File: src/rtl/hint_sprite_anim.sv
// -----------------------------------------------------------------------------
// hint_sprite_anim
//   Pipelined sprite/hint renderer for the VGA overlay path. Draws a
//   WIDTH x HEIGHT bitmap fetched from an external combinational ROM at
//   (posx, posy). It supports multi-frame animation, horizontal mirroring,
//   a transparent key colour, blinking, and a timed show/hide state machine.
//   The latency from scan coordinate to color/is_display is fixed at two
//   clocks.
//
// Ports
//   clk, rst_n        pixel clock (rising edge); asynchronous active-low reset
//   x, y              scan coordinate from vgac
//   posx, posy        top-left corner of the sprite (sampled every pixel)
//   isplay            master enable (level)
//   trigger           one-cycle pulse: start/restart a timed show
//   mirror            1 = horizontally flipped
//   blink_en          1 = blink while shown
//   rom_addr          registered ROM address (stage 1)
//   rom_data          combinational ROM data for rom_addr
//   color, is_display registered pixel colour / opaque flag (stage 2)
// -----------------------------------------------------------------------------
module hint_sprite_anim #(
    parameter int          WIDTH       = 224,
    parameter int          HEIGHT      = 28,
    parameter int          FRAMES      = 4,
    parameter int          ADDR_W      = 15,
    parameter int          FRAME_HOLD  = 8,
    parameter int          BLINK_HALF  = 16,
    parameter int          SHOW_FRAMES = 180,
    parameter logic [15:0] KEY_COLOR   = 16'hffff
) (
    input  logic              clk,
    input  logic              rst_n,
    input  logic [9:0]        x,
    input  logic [8:0]        y,
    input  logic [9:0]        posx,
    input  logic [8:0]        posy,
    input  logic              isplay,
    input  logic              trigger,
    input  logic              mirror,
    input  logic              blink_en,
    output logic [ADDR_W-1:0] rom_addr,
    input  logic [15:0]       rom_data,
    output logic [15:0]       color,
    output logic              is_display
);

    localparam int AW = (FRAMES > 1)      ? $clog2(FRAMES)          : 1;
    localparam int HW = (FRAME_HOLD > 1)  ? $clog2(FRAME_HOLD)      : 1;
    localparam int BW = (BLINK_HALF > 1)  ? $clog2(BLINK_HALF)      : 1;
    localparam int SW = (SHOW_FRAMES > 0) ? $clog2(SHOW_FRAMES + 1) : 1;

    localparam logic [AW-1:0] ANIM_LAST  = AW'(FRAMES - 1);
    localparam logic [HW-1:0] HOLD_LAST  = HW'(FRAME_HOLD - 1);
    localparam logic [BW-1:0] BLINK_LAST = BW'(BLINK_HALF - 1);
    localparam logic [SW-1:0] SHOW_LIM   = SW'(SHOW_FRAMES);
    localparam logic          TIMED      = (SHOW_FRAMES > 0);

    localparam logic [31:0] FRAME_PIX = 32'(WIDTH * HEIGHT);
    localparam logic [31:0] WIDTH32   = 32'(WIDTH);
    localparam logic [10:0] WIDTH11   = 11'(WIDTH);
    localparam logic [9:0]  HEIGHT10  = 10'(HEIGHT);
    localparam logic [9:0]  COL_LAST  = 10'(WIDTH - 1);

    typedef enum logic {ST_OFF, ST_ON} state_e;

    // ------------------------------------------------------------------
    // Registers
    // ------------------------------------------------------------------
    state_e            state_q, state_d;
    logic              isplay_q;
    logic              at00_q, at00_p_q;
    logic [SW-1:0]     show_q, show_d;
    logic [AW-1:0]     anim_q, anim_d;
    logic [HW-1:0]     hold_q, hold_d;
    logic [BW-1:0]     blink_q, blink_d;
    logic              phase_q, phase_d;
    logic              vis_f_q, vis_f_d;

    logic              hit1_q, hit1_d;
    logic [ADDR_W-1:0] rom_addr_q, rom_addr_d;
    logic [15:0]       color_q, color_d;
    logic              disp_q, disp_d;

    // Frame tick: rising edge of the registered "scan is at (0,0)" flag.
    logic ftick;
    assign ftick = at00_q & ~at00_p_q;

    // ------------------------------------------------------------------
    // Show/hide FSM and per-frame counters
    // ------------------------------------------------------------------
    always_comb begin
        state_d = state_q;
        show_d  = show_q;
        anim_d  = anim_q;
        hold_d  = hold_q;
        blink_d = blink_q;
        phase_d = phase_q;
        vis_f_d = vis_f_q;

        unique case (state_q)
            ST_OFF: begin
                if (isplay && (trigger || (!TIMED && !isplay_q))) begin
                    state_d = ST_ON;
                    // An entry coinciding with a tick counts that tick.
                    show_d  = ftick ? SW'(1) : '0;
                    anim_d  = '0;
                    hold_d  = '0;
                    blink_d = '0;
                    phase_d = 1'b1;
                end
            end
            ST_ON: begin
                if (!isplay) begin
                    state_d = ST_OFF;
                end else begin
                    if (ftick) begin
                        if (hold_q == HOLD_LAST) begin
                            hold_d = '0;
                            anim_d = (anim_q == ANIM_LAST) ? '0 : anim_q + AW'(1);
                        end else begin
                            hold_d = hold_q + HW'(1);
                        end

                        if (blink_q == BLINK_LAST) begin
                            blink_d = '0;
                            phase_d = ~phase_q;
                        end else begin
                            blink_d = blink_q + BW'(1);
                        end

                        // Expiry is checked before counting, so the show
                        // covers SHOW_FRAMES full frames and the counter
                        // never passes its limit.
                        if (TIMED) begin
                            if (show_q == SHOW_LIM) state_d = ST_OFF;
                            else                    show_d  = show_q + SW'(1);
                        end
                    end
                    if (trigger) begin
                        state_d = ST_ON;
                        show_d  = ftick ? SW'(1) : '0;
                    end
                end
            end
            default: state_d = ST_OFF;
        endcase

        // Visibility latched once per frame from the post-tick state; a
        // dropped isplay clears it at once.
        if (!isplay)
            vis_f_d = 1'b0;
        else if (ftick)
            vis_f_d = (state_d == ST_ON) & (phase_d | ~blink_en);
    end

    // ------------------------------------------------------------------
    // Stage 1: hit test and ROM address
    // ------------------------------------------------------------------
    logic [10:0] x_ext, xl, xr;
    logic [9:0]  y_ext, yt, yb;
    logic [9:0]  dx, col;
    logic [8:0]  dy;
    logic        in_x, in_y;

    always_comb begin
        x_ext = {1'b0, x};
        xl    = {1'b0, posx};
        xr    = {1'b0, posx} + WIDTH11;
        y_ext = {1'b0, y};
        yt    = {1'b0, posy};
        yb    = {1'b0, posy} + HEIGHT10;
        in_x  = (x_ext >= xl) && (x_ext < xr);
        in_y  = (y_ext >= yt) && (y_ext < yb);
        dx    = x - posx;
        dy    = y - posy;
        col   = mirror ? (COL_LAST - dx) : dx;

        // isplay gates the hit directly so a drop empties the pipe in 2 edges.
        hit1_d     = vis_f_q & isplay & in_x & in_y;
        rom_addr_d = hit1_d ? ADDR_W'(32'(anim_q) * FRAME_PIX
                                      + 32'(dy) * WIDTH32
                                      + 32'(col))
                            : '0;
    end

    // ------------------------------------------------------------------
    // Stage 2: transparency key and colour
    // ------------------------------------------------------------------
    always_comb begin
        disp_d  = hit1_q && (rom_data != KEY_COLOR);
        color_d = disp_d ? rom_data : 16'hffff;
    end

    // ------------------------------------------------------------------
    // State registers
    // ------------------------------------------------------------------
    always_ff @(posedge clk or negedge rst_n) begin
        if (!rst_n) begin
            state_q    <= ST_OFF;
            isplay_q   <= 1'b0;
            at00_q     <= 1'b0;
            at00_p_q   <= 1'b0;
            show_q     <= '0;
            anim_q     <= '0;
            hold_q     <= '0;
            blink_q    <= '0;
            phase_q    <= 1'b1;
            vis_f_q    <= 1'b0;
            hit1_q     <= 1'b0;
            rom_addr_q <= '0;
            color_q    <= 16'hffff;
            disp_q     <= 1'b0;
        end else begin
            state_q    <= state_d;
            isplay_q   <= isplay;
            at00_q     <= (x == 10'd0) && (y == 9'd0);
            at00_p_q   <= at00_q;
            show_q     <= show_d;
            anim_q     <= anim_d;
            hold_q     <= hold_d;
            blink_q    <= blink_d;
            phase_q    <= phase_d;
            vis_f_q    <= vis_f_d;
            hit1_q     <= hit1_d;
            rom_addr_q <= rom_addr_d;
            color_q    <= color_d;
            disp_q     <= disp_d;
        end
    end

    assign rom_addr   = rom_addr_q;
    assign color      = color_q;
    assign is_display = disp_q;

endmodule
File: config.mk
export PLATFORM = asap7
export DESIGN_NAME = hint_sprite_anim
export DESIGN_NICKNAME = d
export VERILOG_FILES = /design/src/rtl/hint_sprite_anim.sv
export SDC_FILE = /design/constraint.sdc
export NUM_CORES = 1
export LEC_CHECK = 0
export BUFFER_PORTS_ARGS = -buffer_cell BUFx2_ASAP7_75t_R
export CAP_MARGIN = 10
export CORE_ASPECT_RATIO = 0.9
export CORE_UTILIZATION = 45
export CORNER = WC
export CTS_CLUSTER_DIAMETER = 50
export DETAILED_ROUTE_END_ITERATION = 12
export GPL_TIMING_DRIVEN = 0
export PLACE_DENSITY_LB_ADDON = 0.08
export SYNTH_ARGS = -nofsm -noshare
export SYNTH_HDL_FRONTEND = slang
export SYNTH_SLANG_ARGS = --single-unit
File: constraint.sdc
# times in ps, capacitances in fF
create_clock -name clk -period 1430 [get_ports clk]
set_input_delay 143 -clock clk [delete_from_list [all_inputs] [get_ports clk]]
set_output_delay 143 -clock clk [all_outputs]
set_load 1 [all_outputs]
==> results of run 1 <==
-- sequential cells by signal (all words and copies together), names as in the netlist --
signal      flops
hit1_q          1
blink_q         4
phase_q         1
is_display      1
anim_q          2
at00_q          1
color          16
rom_addr       15
vis_f_q         1
state_q         1
at00_p_q        1
show_q          8
hold_q          3
-- power groups by stage --
| stage | logic, mW | registers, mW | clock network [mW] |
|---|---|---|---|
| CTS | 0.122 | 0.0269 | 0.0196 |
| finish | 0.121 | 0.0269 | 0.0191 |
| floorplan | 0.110 | 0.0275 | 0 |
| global placement | 0.120 | 0.0277 | 0 |
| detailed placement | 0.122 | 0.0277 | 0 |
| global route | 0.127 | 0.0270 | 0.0205 |
-- worst register-to-register path, stage by stage (launching register included) --
cell and delay [ps]:
DFFASRHQNx1 92, BUFx2 51, INVx1 51, FAx1 115, FAx1 69, FAx1 75, OR3x1 57, OA211x2 54
AND4x2 34, OA21x2 45, OR3x1 50, AOI21x1 19
-- area by class of cell --
cell class / instances / area [sq um]
Tap cell: 86 / 2.51
Clock inverter: 2 / 0.175
Sequential cell: 55 / 20.8
Clock buffer: 6 / 0.714
Fill cell: 875 / 69.2
Timing Repair Buffer: 87 / 6.85
Buffer: 12 / 0.977
Inverter: 95 / 4.16
Tie cell: 55 / 2.41
Multi-Input combinational cell: 372 / 43.9
-- layout by cell type, fill, tap and decap left out, types with 3 or more instances in the layout --
| cell type | count |
|---|---|
| OR2x2 | 33 |
| XNOR2x1 | 5 |
| AO221x1 | 5 |
| AND5x1 | 5 |
| OR4x1 | 11 |
| XNOR2x2 | 47 |
| TIEHIx1 | 55 |
| BUFx4 | 5 |
| OR5x1 | 3 |
| OR3x1 | 22 |
| DFFASRHQNx1 | 55 |
| OA211x2 | 6 |
| NOR2x1 | 24 |
| AND4x1 | 4 |
| AO21x1 | 27 |
| OAI21x1 | 17 |
| OA21x2 | 17 |
| INVx1 | 95 |
| AND2x2 | 21 |
| BUFx3 | 3 |
| XOR2x2 | 14 |
| AND3x1 | 21 |
| AOI21x1 | 10 |
| BUFx2 | 93 |
| FAx1 | 15 |
| NAND2x1 | 23 |
| MAJx2 | 21 |
| OA31x2 | 7 |
-- cell families after synthesis --
group           count (synthesis)  share of synthesized area
compound gates                101                      0.173
xor+xnor                       66                      0.152
fa+ha+maj                      36                     0.0832
buf+inv                       107                     0.0734
flops                          55                      0.298
other cells                     1                   0.000625
simple gates                  169                      0.219
-- final timing paths --
| path | to | slack, ps |
|---|---|---|
| max reg2reg | rom_addr[13] | 696 |
| max in group asynchronous | phase_q | 1265 |
| min reg2reg | at00_p_q | 77 |
| min | color[12] | 30 |
| max | rom_addr[13] | 320 |
| min in group clk | at00_p_q | 77 |
-- layer usage --
layer	track usage	vias up	wire length (um)	share of wire
M3	0.138	218	570	0.47
M2	0.168	2619	490	0.41
M6	0	0	0	0
M5	0.0207	0	39	0.032
M1	-	1968	-	-
M7	0	-	0	0
M4	0.0218	39	107	0.089
==> results by stage, run 1 <==
Timing:
- The worst pin sits at a relative slew slack of 0.277.
- Final hold analysis gives a worst-case slack of 30.0 ps.
- The post-route setup TNS is 0 ps.
- The total count of max-transition violations in the final report is 0.
- For the pin with the worst max-slew slack, the measured transition is 232 ps.
- The slack of the critical path is 320 ps.
- Setup repair after global routing left no endpoint under its margin.
- The maximum operating frequency is 0.901 GHz.
- Setup violations remaining at the end of the flow were counted as 0.
- For the final database, setup skew stands at 6.10 ps.
- The final cycle utilization of the critical path is 0.776.
- The clock period could shrink to 1110 ps.
- The total count of hold-check failures in the final report is 0.

Power:
- The share of total power dissipated in combinational logic is 0.725.
- Cell internal power was estimated by the tool at 0.0987 mW.
- The proportion of total power due to net switching is 0.406.
- The cell area power density is 2030 nW/um^2.
- The sequential cell fraction of total power is 0.161.
- In this run the power spent charging and discharging nets is 0.0679 mW.
- Summed over all cells, the static leakage comes to 814 nW.
- The design draws between 0.15 and 0.2 mW.
- Of the total power, the clock network draws 0.114.
- Across the VDD grid, the largest voltage drop is 0.930 mV.

Synthesis:
- The synthesized design contains 55 register bits.
- The largest area contributor in the synthesized netlist is DFFASRHQNx1.
- The mapped cell area is 69.9 sq um.
- Ranked by total cell area, the synthesized netlist is headed by DFFASRHQNx1 30%, XNOR2x2 11%, INVx1 5.9%.
- After synthesis, the most frequently instantiated cells are 95 x INVx1, 55 x DFFASRHQNx1, 47 x XNOR2x2, 33 x OR2x2, 27 x AO21x1.
- The cell with the most instances after synthesis is INVx1.
- The fraction of registers with async set/reset is 1.00.
- Dividing the synthesized area by the synthesized cell count gives 0.131 sq um.
- The sequential cell area fraction in the yosys report is 0.298.
- The number of warnings reported in the yosys synthesis log is 1.
- The count of different cell masters after synthesis is 38.
- The area share of the largest cell type after synthesis is 0.298.
- The most used flip-flop cell after synthesis is DFFASRHQNx1.
- Synthesis produced a netlist whose cell count is 535.

Global routing:
- The first global-routing pass estimated 2.03 mm of wire.
- The pin count of the biggest net entering global routing is 30.
- The number of global-route vias before repair came to 4623.
- The total global-route track usage is 0.0711.
- The aggregate global routing overflow is 0.

Place:
- The number of input and output port buffers inserted is 85.
- In this run the cell area measured after placement is 81.7 sq um.
- The instance count after placement with tap cells included is 762.
- The global placer's final weighted congestion is 0.552.
- Prior to clock tree synthesis, the placed netlist has a worst setup slack of 216 ps.
- After legalization and detailed placement, the total HPWL measured 1.04 mm.

Clocking:
- The number of setup buffers added after CTS is 0.
- The post-cts sizing count is 0.
- TritonCTS built the clock tree.
- Clock tree synthesis found a total of 55 sinks.
- At the later pin of the worst-skew pair, clock insertion delay measures 86 ps.
- The H-tree depth is 2.
- The tree is rooted in a BUFx4.
- The number of buffers added by the clock tree synthesis step is 5.
- The quantity of hold-fixing buffers added after cts is 0.
- The number of buffers between clock root and the deepest sink is 2.
- Clock-pin slew was measured on the worst setup and hold paths at about 47 ps.

Worst setup path:
- For the worst flop-to-flop path, the logic depth is 11.
- The kind of critical path is in2reg.
- Along the worst path, the maximum fanout reaches 7.
- The biggest cell delay along the critical path is 187 ps.
- The required time at the worst-slack endpoint is 1486 ps.
- The data arrival time of the critical path is approximately 1200 ps.
- The launch instance of the worst register-to-register path is anim_q[0].
- Together, buffers and inverters on the worst path number 4.
- The critical path starts at y[0].
- The kind of cell adding the most delay to the critical path is adder cells.
- The critical path goes through BUFx2 > INVx1 > AND2x2 > FAx1 > XOR2x2 > INVx1 > FAx1 > AO21x1 > OAI21x1 > FAx1 > INVx1 > FAx1 > OR3x1 > OA211x2 > AND4x2 > OA21x2 > OR3x1 > AOI21x1.
- The critical path runs through a total of 18 cells.
- The slowest stage of the critical path is the FAx1 cell.
- The critical path's most frequent cell is FAx1.
- The startpoint class of the critical path is an input pin.
- The worst setup path is captured at a register.

Flow run:
- The tool flagged a number of max-cap violations equal to 0.

Final layout:
- The final net count is 758.
- Measured on the finished design, the core utilization comes to 0.544.
- The count of placed standard cells in the final layout, fillers left out is 770.
- The signed area change from the synthesized netlist to the final layout is 18.0%.
- The antenna diode instance count is 0.
- The finished cells cover roughly 83 sq um.
- The layout cell share with drive strength beyond 1 is 0.409.

Floorplanning:
- For this configuration, the core starts out at a cell density of 0.461.
- The die outline area is 209 sq um.
- The height of the die is 13.8 um.
- a little over 90 I/O pins were placed.
- The area of the core is 152 sq um.
- In this run the core area contains 43 standard-cell rows.
- The horizontal extent of the die is about 15 um.

Routing:
- The antenna violation net count after detailed routing is 0.
- After detailed routing, the number of vias per cell comes to 6.29.
- The routed layout has ~4800 vias.
- The first detailed-routing pass took 2 iterations.
- The per-cell routed wire length is 1.57 um.
- The number of violations reported at the end of detailed-routing iteration 0 is 73.
- In the routed design, unresolved DRC markers number 0.
- For this block, the routed nets add up to 1.21 mm of wire.

Hold path:
- In this run the worst hold path is classified as in2async.

Run status:
- The flow ran to the end, and the final reports show no timing, DRC or antenna violations.
No activity file was read; power rests on OpenSTA's default activity.
==> run 2, diff against run 1 <==
Clock period 1430 ps to 1160 ps, I/O delays scaled along.
==> results by stage, run 2 (synthesized netlist as in run 1, its figures left out) <==
Place:
- The global placer's final weighted congestion was 0.552 (unchanged).
- The number of input and output port buffers inserted is 85 (unchanged).
- The half-perimeter wire length of the detailed placement result came to 1.04 mm (unchanged).
- The cell area after placement is 81.7 sq um (unchanged).

Clocking:
- The number of buffers between clock root and the deepest sink came to 2 (unchanged).
- TritonCTS built the clock tree.
- The number of buffers added by the clock tree synthesis step is 5 (unchanged).
- The number of sinks on the clock net came to 55 (unchanged).
- The post-cts sizing count is 0 (unchanged).
- The library cell used as clock root buffer is BUFx4.
- The quantity of hold-fixing buffers added after cts is 0 (unchanged).
- The H-tree depth is 2 (unchanged).
- The clock slew at the register clock pins of the worst setup and hold paths is 47 ps (about the same).
- The insertion delay of the later-clocked pin in the worst-skew pair was 86 ps (about the same).
- The post-CTS setup buffer count is 0 (unchanged).

Worst setup path:
- The buffer and inverter count on the worst path is 4 (unchanged).
- Counting stages on the worst path, the most repeated cell is FAx1.
- The startpoint identified for the worst register-to-register timing path is anim_q[0].
- The required time at the worst-slack endpoint is 1216 ps (-270 ps).
- The kind of cell with the highest combined delay along the critical path is adder cells.
- The data arrival time of the critical path is 1140 ps (-26 ps).
- The worst setup path is captured at a register.
- The maximum fanout count along the critical path came to 7 (unchanged).
- The biggest cell delay along the critical path is 188 ps (about the same).
- Walking the worst path, the cells encountered are BUFx2 > INVx1 > AND2x2 > FAx1 > XOR2x2 > INVx1 > FAx1 > AO21x1 > OAI21x1 > FAx1 > INVx1 > FAx1 > OR3x1 > OA211x2 > AND4x2 > OA21x2 > OR3x1 > AOI21x1.
- The startpoint class of the critical path is an input pin.
- The critical path is of the in2reg type.
- For this design, the slowest cell found on the critical path is FAx1.
- In this run the worst setup path begins at y[0].

Routing:
- The routed wire length was 1.21 mm (about the same).
- The first-pass iteration count of the detailed router is 2 (unchanged).
- The vias after detailed routing is 4849 (+0.10%).
- The mean number of vias per cell is 6.29 (about the same).
- The antenna violation net count after detailed routing is 0 (unchanged).
- The per-cell routed wire length is 1.57 um (about the same).
- The number of DRC violations after detailed routing was 0 (unchanged).
- The number of violations reported at the end of detailed-routing iteration 0 is 74 (+1.4%).

Final layout:
- The most frequent standard cell in the layout excluding fill and tap cells is INVx1.
- The final net count is 759 (+0.13%).
- The layout cell share with drive strength beyond 1 is 0.410 (+0.000862).
- The number of flip-flops in the largest register is 16 (unchanged).
- The top cell types in the final layout, fill and taps aside, are 95 x INVx1, 94 x BUFx2, 55 x DFFASRHQNx1, 55 x TIEHIx1, 47 x XNOR2x2.
- The signed area change from the synthesized netlist to the final layout is 18.1% (about the same).
- The post-route standard cell area excluding fillers was 82.6 sq um (about the same).
- The antenna diode instance count is 0 (unchanged).
- The fraction of the core area covered by cells at the end of the flow came to 0.545 (about the same).

Global routing:
- The global-route M2 utilization is 0.168 (unchanged).
- The aggregate global routing overflow is 0 (unchanged).
- M2 is the most crowded layer.
- The M4 track demand over resource in global routing came to 0.0218 (unchanged).
- The global-route track usage on M3 was 0.138 (unchanged).
- The number of global-route vias before repair is 4623 (unchanged).
- The pin count of the biggest net entering global routing is 30 (unchanged).
- The total global-route track usage is 0.0711 (unchanged).
- The global-route wire length before repair was 2.03 mm (unchanged).

Power:
- The clock network power share is 0.114 (about the same).
- The share of power burned in combinational logic is 0.725 (about the same).
- The cell area power density is 2500 nW/um^2 (+23%).
- The proportion of total power due to net switching came to 0.406 (about the same).
- The switching power of the nets was 0.0838 mW (+23%).
- The sequential cell fraction of total power is 0.160 (about the same).
- The cell-internal power is 0.122 mW (+23%).
- The power after layout is 0.206 mW (+23%).
- The standby leakage power is 815 nW (+0.12%).
- The maximum resistive drop on vdd is 1.15 mV (+23%).

Floorplanning:
- The number of core rows is 43 (unchanged).
- The area of the core is 152 sq um (unchanged).
- The die outline area was 209 sq um (unchanged).
- The horizontal extent of the die is 15.1 um (unchanged).
- The boundary pin count came to 92 (unchanged).
- The starting utilization of the core area is 0.461 (unchanged).
- The height of the die is 13.8 um (unchanged).

Timing:
- The maximum operating frequency is 0.922 GHz.
- The total count of hold-check failures in the final report is 0 (unchanged).
- The worst hold-check slack came to 25.8 ps (-4.27 ps).
- The post-route setup TNS was 0 ps (unchanged).
- The total setup violations reported at the end of the flow is 0 (unchanged).
- The slew of the pin with the lowest slew margin is 233 ps (+1.10 ps).
- The total count of max-transition violations in the final report is 0 (unchanged).
- The worst slew margin relative to its limit is 0.273 (-0.00344).
- The final cycle utilization of the critical path is 0.935.
- The final clock skew is 6.10 ps (unchanged).
- Setup repair after global routing left no endpoint under its margin.
- The clock period minus worst slack is 1084 ps.

Flow run:
- The max capacitance violation total is 0 (unchanged).

Hold path:
- The tightest min-delay check is of the in2async type.

Run status:
- The run finished with clean final reports.
## run 2: cell count changes in the layout (fill, tap and decap cells not counted), sizes merged
cell	change
BUF	+1
## run 2: metrics by stage
| stage | cells | setup slack [ps] |
|---|---|---|
| 2_1_floorplan | 589 | 106 |
| 3_3_place_gp | 760 | -6.43 |
| 3_5_place_dp | 762 | -27.0 |
| 4_1_cts | 770 | 70.4 |
| 5_1_grt | 771 | 28.2 |
| 6_report | 771 | 75.7 |
## run 2: worst paths after layout
kind | endpoint | slack [ps] | depth (start not counted)
min in group clk | color[13] | 57 | 2
min | color[12] | 26 | 2
max | rom_addr[13] | 76 | 18
max reg2reg | rom_addr[13] | 426 | 11
max in group asynchronous | phase_q | 998 | 4
min reg2reg | at00_p_q | 77 | 1
## run 2: cell type report
cell class	count	area, sq um
fillers	873	69.1
multi-input cells	372	43.9
flip-flops and latches	55	20.8
repair buffers	88	6.93
inverters	95	4.16
well taps	86	2.51
tie cells	55	2.41
plain buffers	12	0.977
clock buffers	6	0.714
clock inverters	2	0.175
## run 2: power groups by stage
stage	Combinational, mW	Clock, mW	Sequential (mW)
2_1_floorplan	0.135	0	0.0339
4_1_cts	0.150	0.0242	0.0331
3_3_place_gp	0.148	0	0.0341
6_report	0.150	0.0236	0.0331
3_5_place_dp	0.150	0	0.0341
5_1_grt	0.157	0.0253	0.0332
## run 2: metal layers
layer	up-vias	wire (um)
M1	1970	-
M2	2619	490
M3	221	570
M4	39	107
M5	0	39
M6	0	0
M7	-	0
==> run 3, diff against run 2 <==
Settings changed: REMOVE_ABC_BUFFERS set to 1.
==> results by stage, run 3 (synthesized netlist as in run 1, its figures left out) <==
Timing:
- The worst slew margin relative to its limit came to 0.0903 (-0.183).
- The worst hold-check slack came to 29.0 ps (+3.26 ps).
- Setup repair after global routing left no endpoint under its margin.
- The final clock skew was 6.35 ps (+0.248 ps).
- The maximum operating frequency is 0.910 GHz (-1.3%).
- The total setup violations reported at the end of the flow is 0 (unchanged).
- The clock period minus worst slack came to 1099 ps (+14.6 ps).
- The slack of the critical path was 61.1 ps (-14.6 ps).
- The total count of max-transition violations in the final report was 0 (unchanged).
- The post-route setup TNS came to 0 ps (unchanged).
- The slew of the pin with the lowest slew margin is 291 ps (+58.5 ps).
- The total count of hold-check failures in the final report is 0 (unchanged).
- The final cycle utilization of the critical path is 0.947 (+0.0126).

Hold path:
- The type of the tightest min-delay check is in2async.

Power:
- The cell area power density is 2510 nW/um^2 (+0.62%).
- The standby leakage power is 799 nW (-2.0%).
- The maximum resistive drop on vdd is 1.19 mV (+3.6%).
- The power after layout is 0.206 mW (-0.25%).

Place:
- The number of input and output port buffers inserted is 91 (+7.1%).
- The cell area after placement was 81.0 sq um (-0.77%).
- The half-perimeter wire length of the detailed placement result is 1.06 mm (+2.3%).
- The post-place setup slack is -30.8 ps (-3.83 ps).
- The global placer's final weighted congestion is 0.558 (+1.0%).
- The instance count after placement with tap cells included is 756 (-0.79%).

Routing:
- The total routed wire length on the M2 layer is 535 um (+9.2%).
- The routed wire length on M3 is 575 um (+0.88%).
- The routed wire length is 1.24 mm (+2.4%).
- The number of DRC violations after detailed routing is 0 (unchanged).
- The M4 routed wirelength is 88 um (-18%).
- The mean number of vias per cell is 6.41 (+2.0%).
- The number of violations reported at the end of detailed-routing iteration 0 is 106 (+43%).
- The per-cell routed wire length came to 1.62 um (+3.3%).
- The vias after detailed routing is 4901 (+1.1%).
- The first-pass iteration count of the detailed router is 3 (+1).
- The antenna violation net count after detailed routing is 0 (unchanged).

Floorplanning:
- The area of the core is 152 sq um (unchanged).
- The horizontal extent of the die is 15.1 um (unchanged).
- The number of core rows is 43 (unchanged).
- The starting utilization of the core area is 0.461 (unchanged).
- The boundary pin count is 92 (unchanged).
- The height of the die is 13.8 um (unchanged).
- The die outline area was 209 sq um (unchanged).

Worst setup path:
- By instance count, the cell type seen most on the critical path is FAx1.
- The biggest cell delay along the critical path is 189 ps (about the same).
- The maximum fanout count along the critical path is 7 (unchanged).
- In this run the critical register-to-register path is launched from anim_q[0].
- The endpoint identified for the worst register-to-register timing path is rom_addr[13].
- The register-to-register path setup slack was 400 ps (-26 ps).
- The worst-case reg-to-reg path depth is 10 (-1).
- The data arrival time of the critical path is 1147 ps (+7 ps).
- The startpoint class of the critical path is an input pin.
- The required time at the worst-slack endpoint is 1208 ps (-7 ps).
- The largest individual stage delay along the critical path comes from the cell FAx1.
- The worst setup path is of the in2reg kind.
- The critical path goes through BUFx2 > INVx1 > AND2x2 > FAx1 > XOR2x2 > INVx1 > FAx1 > AO21x1 > OAI21x1 > FAx1 > INVx1 > FAx1 > OR3x1 > OA211x2 > AND4x2 > OA21x2 > OR3x1 > AOI21x1.
- STA classifies the critical path endpoint as a register.

Clocking:
- TritonCTS built the clock tree.
- The number of buffers added by the clock tree synthesis step is 5 (unchanged).
- The clock slew at the register clock pins of the worst setup and hold paths is 42 ps (-5 ps).
- The post-CTS setup buffer count is 0 (unchanged).
- The number of sinks on the clock net was 55 (unchanged).
- The library cell used as clock root buffer is BUFx4.
- The post-cts sizing count came to 0 (unchanged).
- The quantity of hold-fixing buffers added after cts is 0 (unchanged).
- The number of buffers between clock root and the deepest sink was 2 (unchanged).
- The insertion delay of the later-clocked pin in the worst-skew pair is 85 ps (about the same).
- The H-tree depth is 2 (unchanged).

Final layout:
- The final net count is 752 (-0.92%).
- The count of placed standard cells in the final layout, fillers left out is 764 (-0.91%).
- The fraction of the core area covered by cells at the end of the flow is 0.540 (-0.00471).
- The antenna diode instance count is 0 (unchanged).
- The signed area change from the synthesized netlist to the final layout is 17.1%.
- The number of inserted filler cells in the final layout is 863 (-1.1%).
- The number of flip-flops in the largest register is 16 (unchanged).
- The post-route standard cell area excluding fillers was 81.9 sq um (-0.86%).
- The layout cell share with drive strength beyond 1 is 0.404 (-0.00609).
- The most frequent standard cell in the layout excluding fill and tap cells is INVx1.
- The library cells used most frequently in the layout, excluding fill and tap cells, are 95 x INVx1, 91 x BUFx2, 55 x DFFASRHQNx1, 55 x TIEHIx1, 47 x XNOR2x2.

Flow run:
- The max capacitance violation total is 0 (unchanged).

Global routing:
- The pin count of the biggest net entering global routing is 29 (-3.3%).
- The number of global-route vias before repair is 4688 (+1.4%).
- The total global-route track usage is 0.0735 (+0.00233).
- The global-route wire length before repair came to 2.08 mm (+2.6%).
- The aggregate global routing overflow is 0 (unchanged).

Run status:
- The run finished with clean final reports.
-- run 3: cell count changes in the layout (fill, tap and decap cells not counted), sizes merged --
cell and delta:
BUF -6, INV -1
-- run 3: worst max path at each step --
stage	end	depth (start not counted)	startpoint
floorplan	rom_addr[13]	17	y[0]
global placement	rom_addr[13]	18	y[0]
detailed placement	rom_addr[13]	18	y[0]
CTS	rom_addr[13]	18	y[0]
global route	rom_addr[13]	18	y[0]
finish	rom_addr[13]	18	y[0]
-- run 3: report_power, final --
part | switching, mW | internal, mW
registers | 0.00142 | 0.0316
logic | 0.0689 | 0.0801
clock network | 0.0130 | 0.00996
-- run 3: worst max-delay path, delay by kind of cell --
| family | cells | cell delay, ps |
|---|---|---|
| AOI/OAI and AO/OA | 5 | 194 |
| and+or+nand+nor | 4 | 186 |
| adders and majority gates | 4 | 445 |
| buffers and inverters | 4 | 135 |
| xor gates and xnor gates | 1 | 68 |
-- run 3: layer usage --
metal,vias to the layer above,part of all wire,track usage
M1,1957,-,-
M2,2722,0.43,0.179
M3,187,0.46,0.141
M4,35,0.071,0.0197
M5,0,0.031,0.0204
M6,0,0,0
M7,-,0,0
-- run 3: layout make-up --
type,instances,area (sq um),area share
Clock buffer,7,0.787,0.00961
Clock inverter,1,0.0875,0.00107
Inverter,95,4.16,0.0507
Multi-Input combinational cell,372,43.9,0.536
Sequential cell,55,20.8,0.255
Tap cell,86,2.51,0.0306
Tie cell,55,2.41,0.0294
Timing Repair Buffer,93,7.20,0.0879
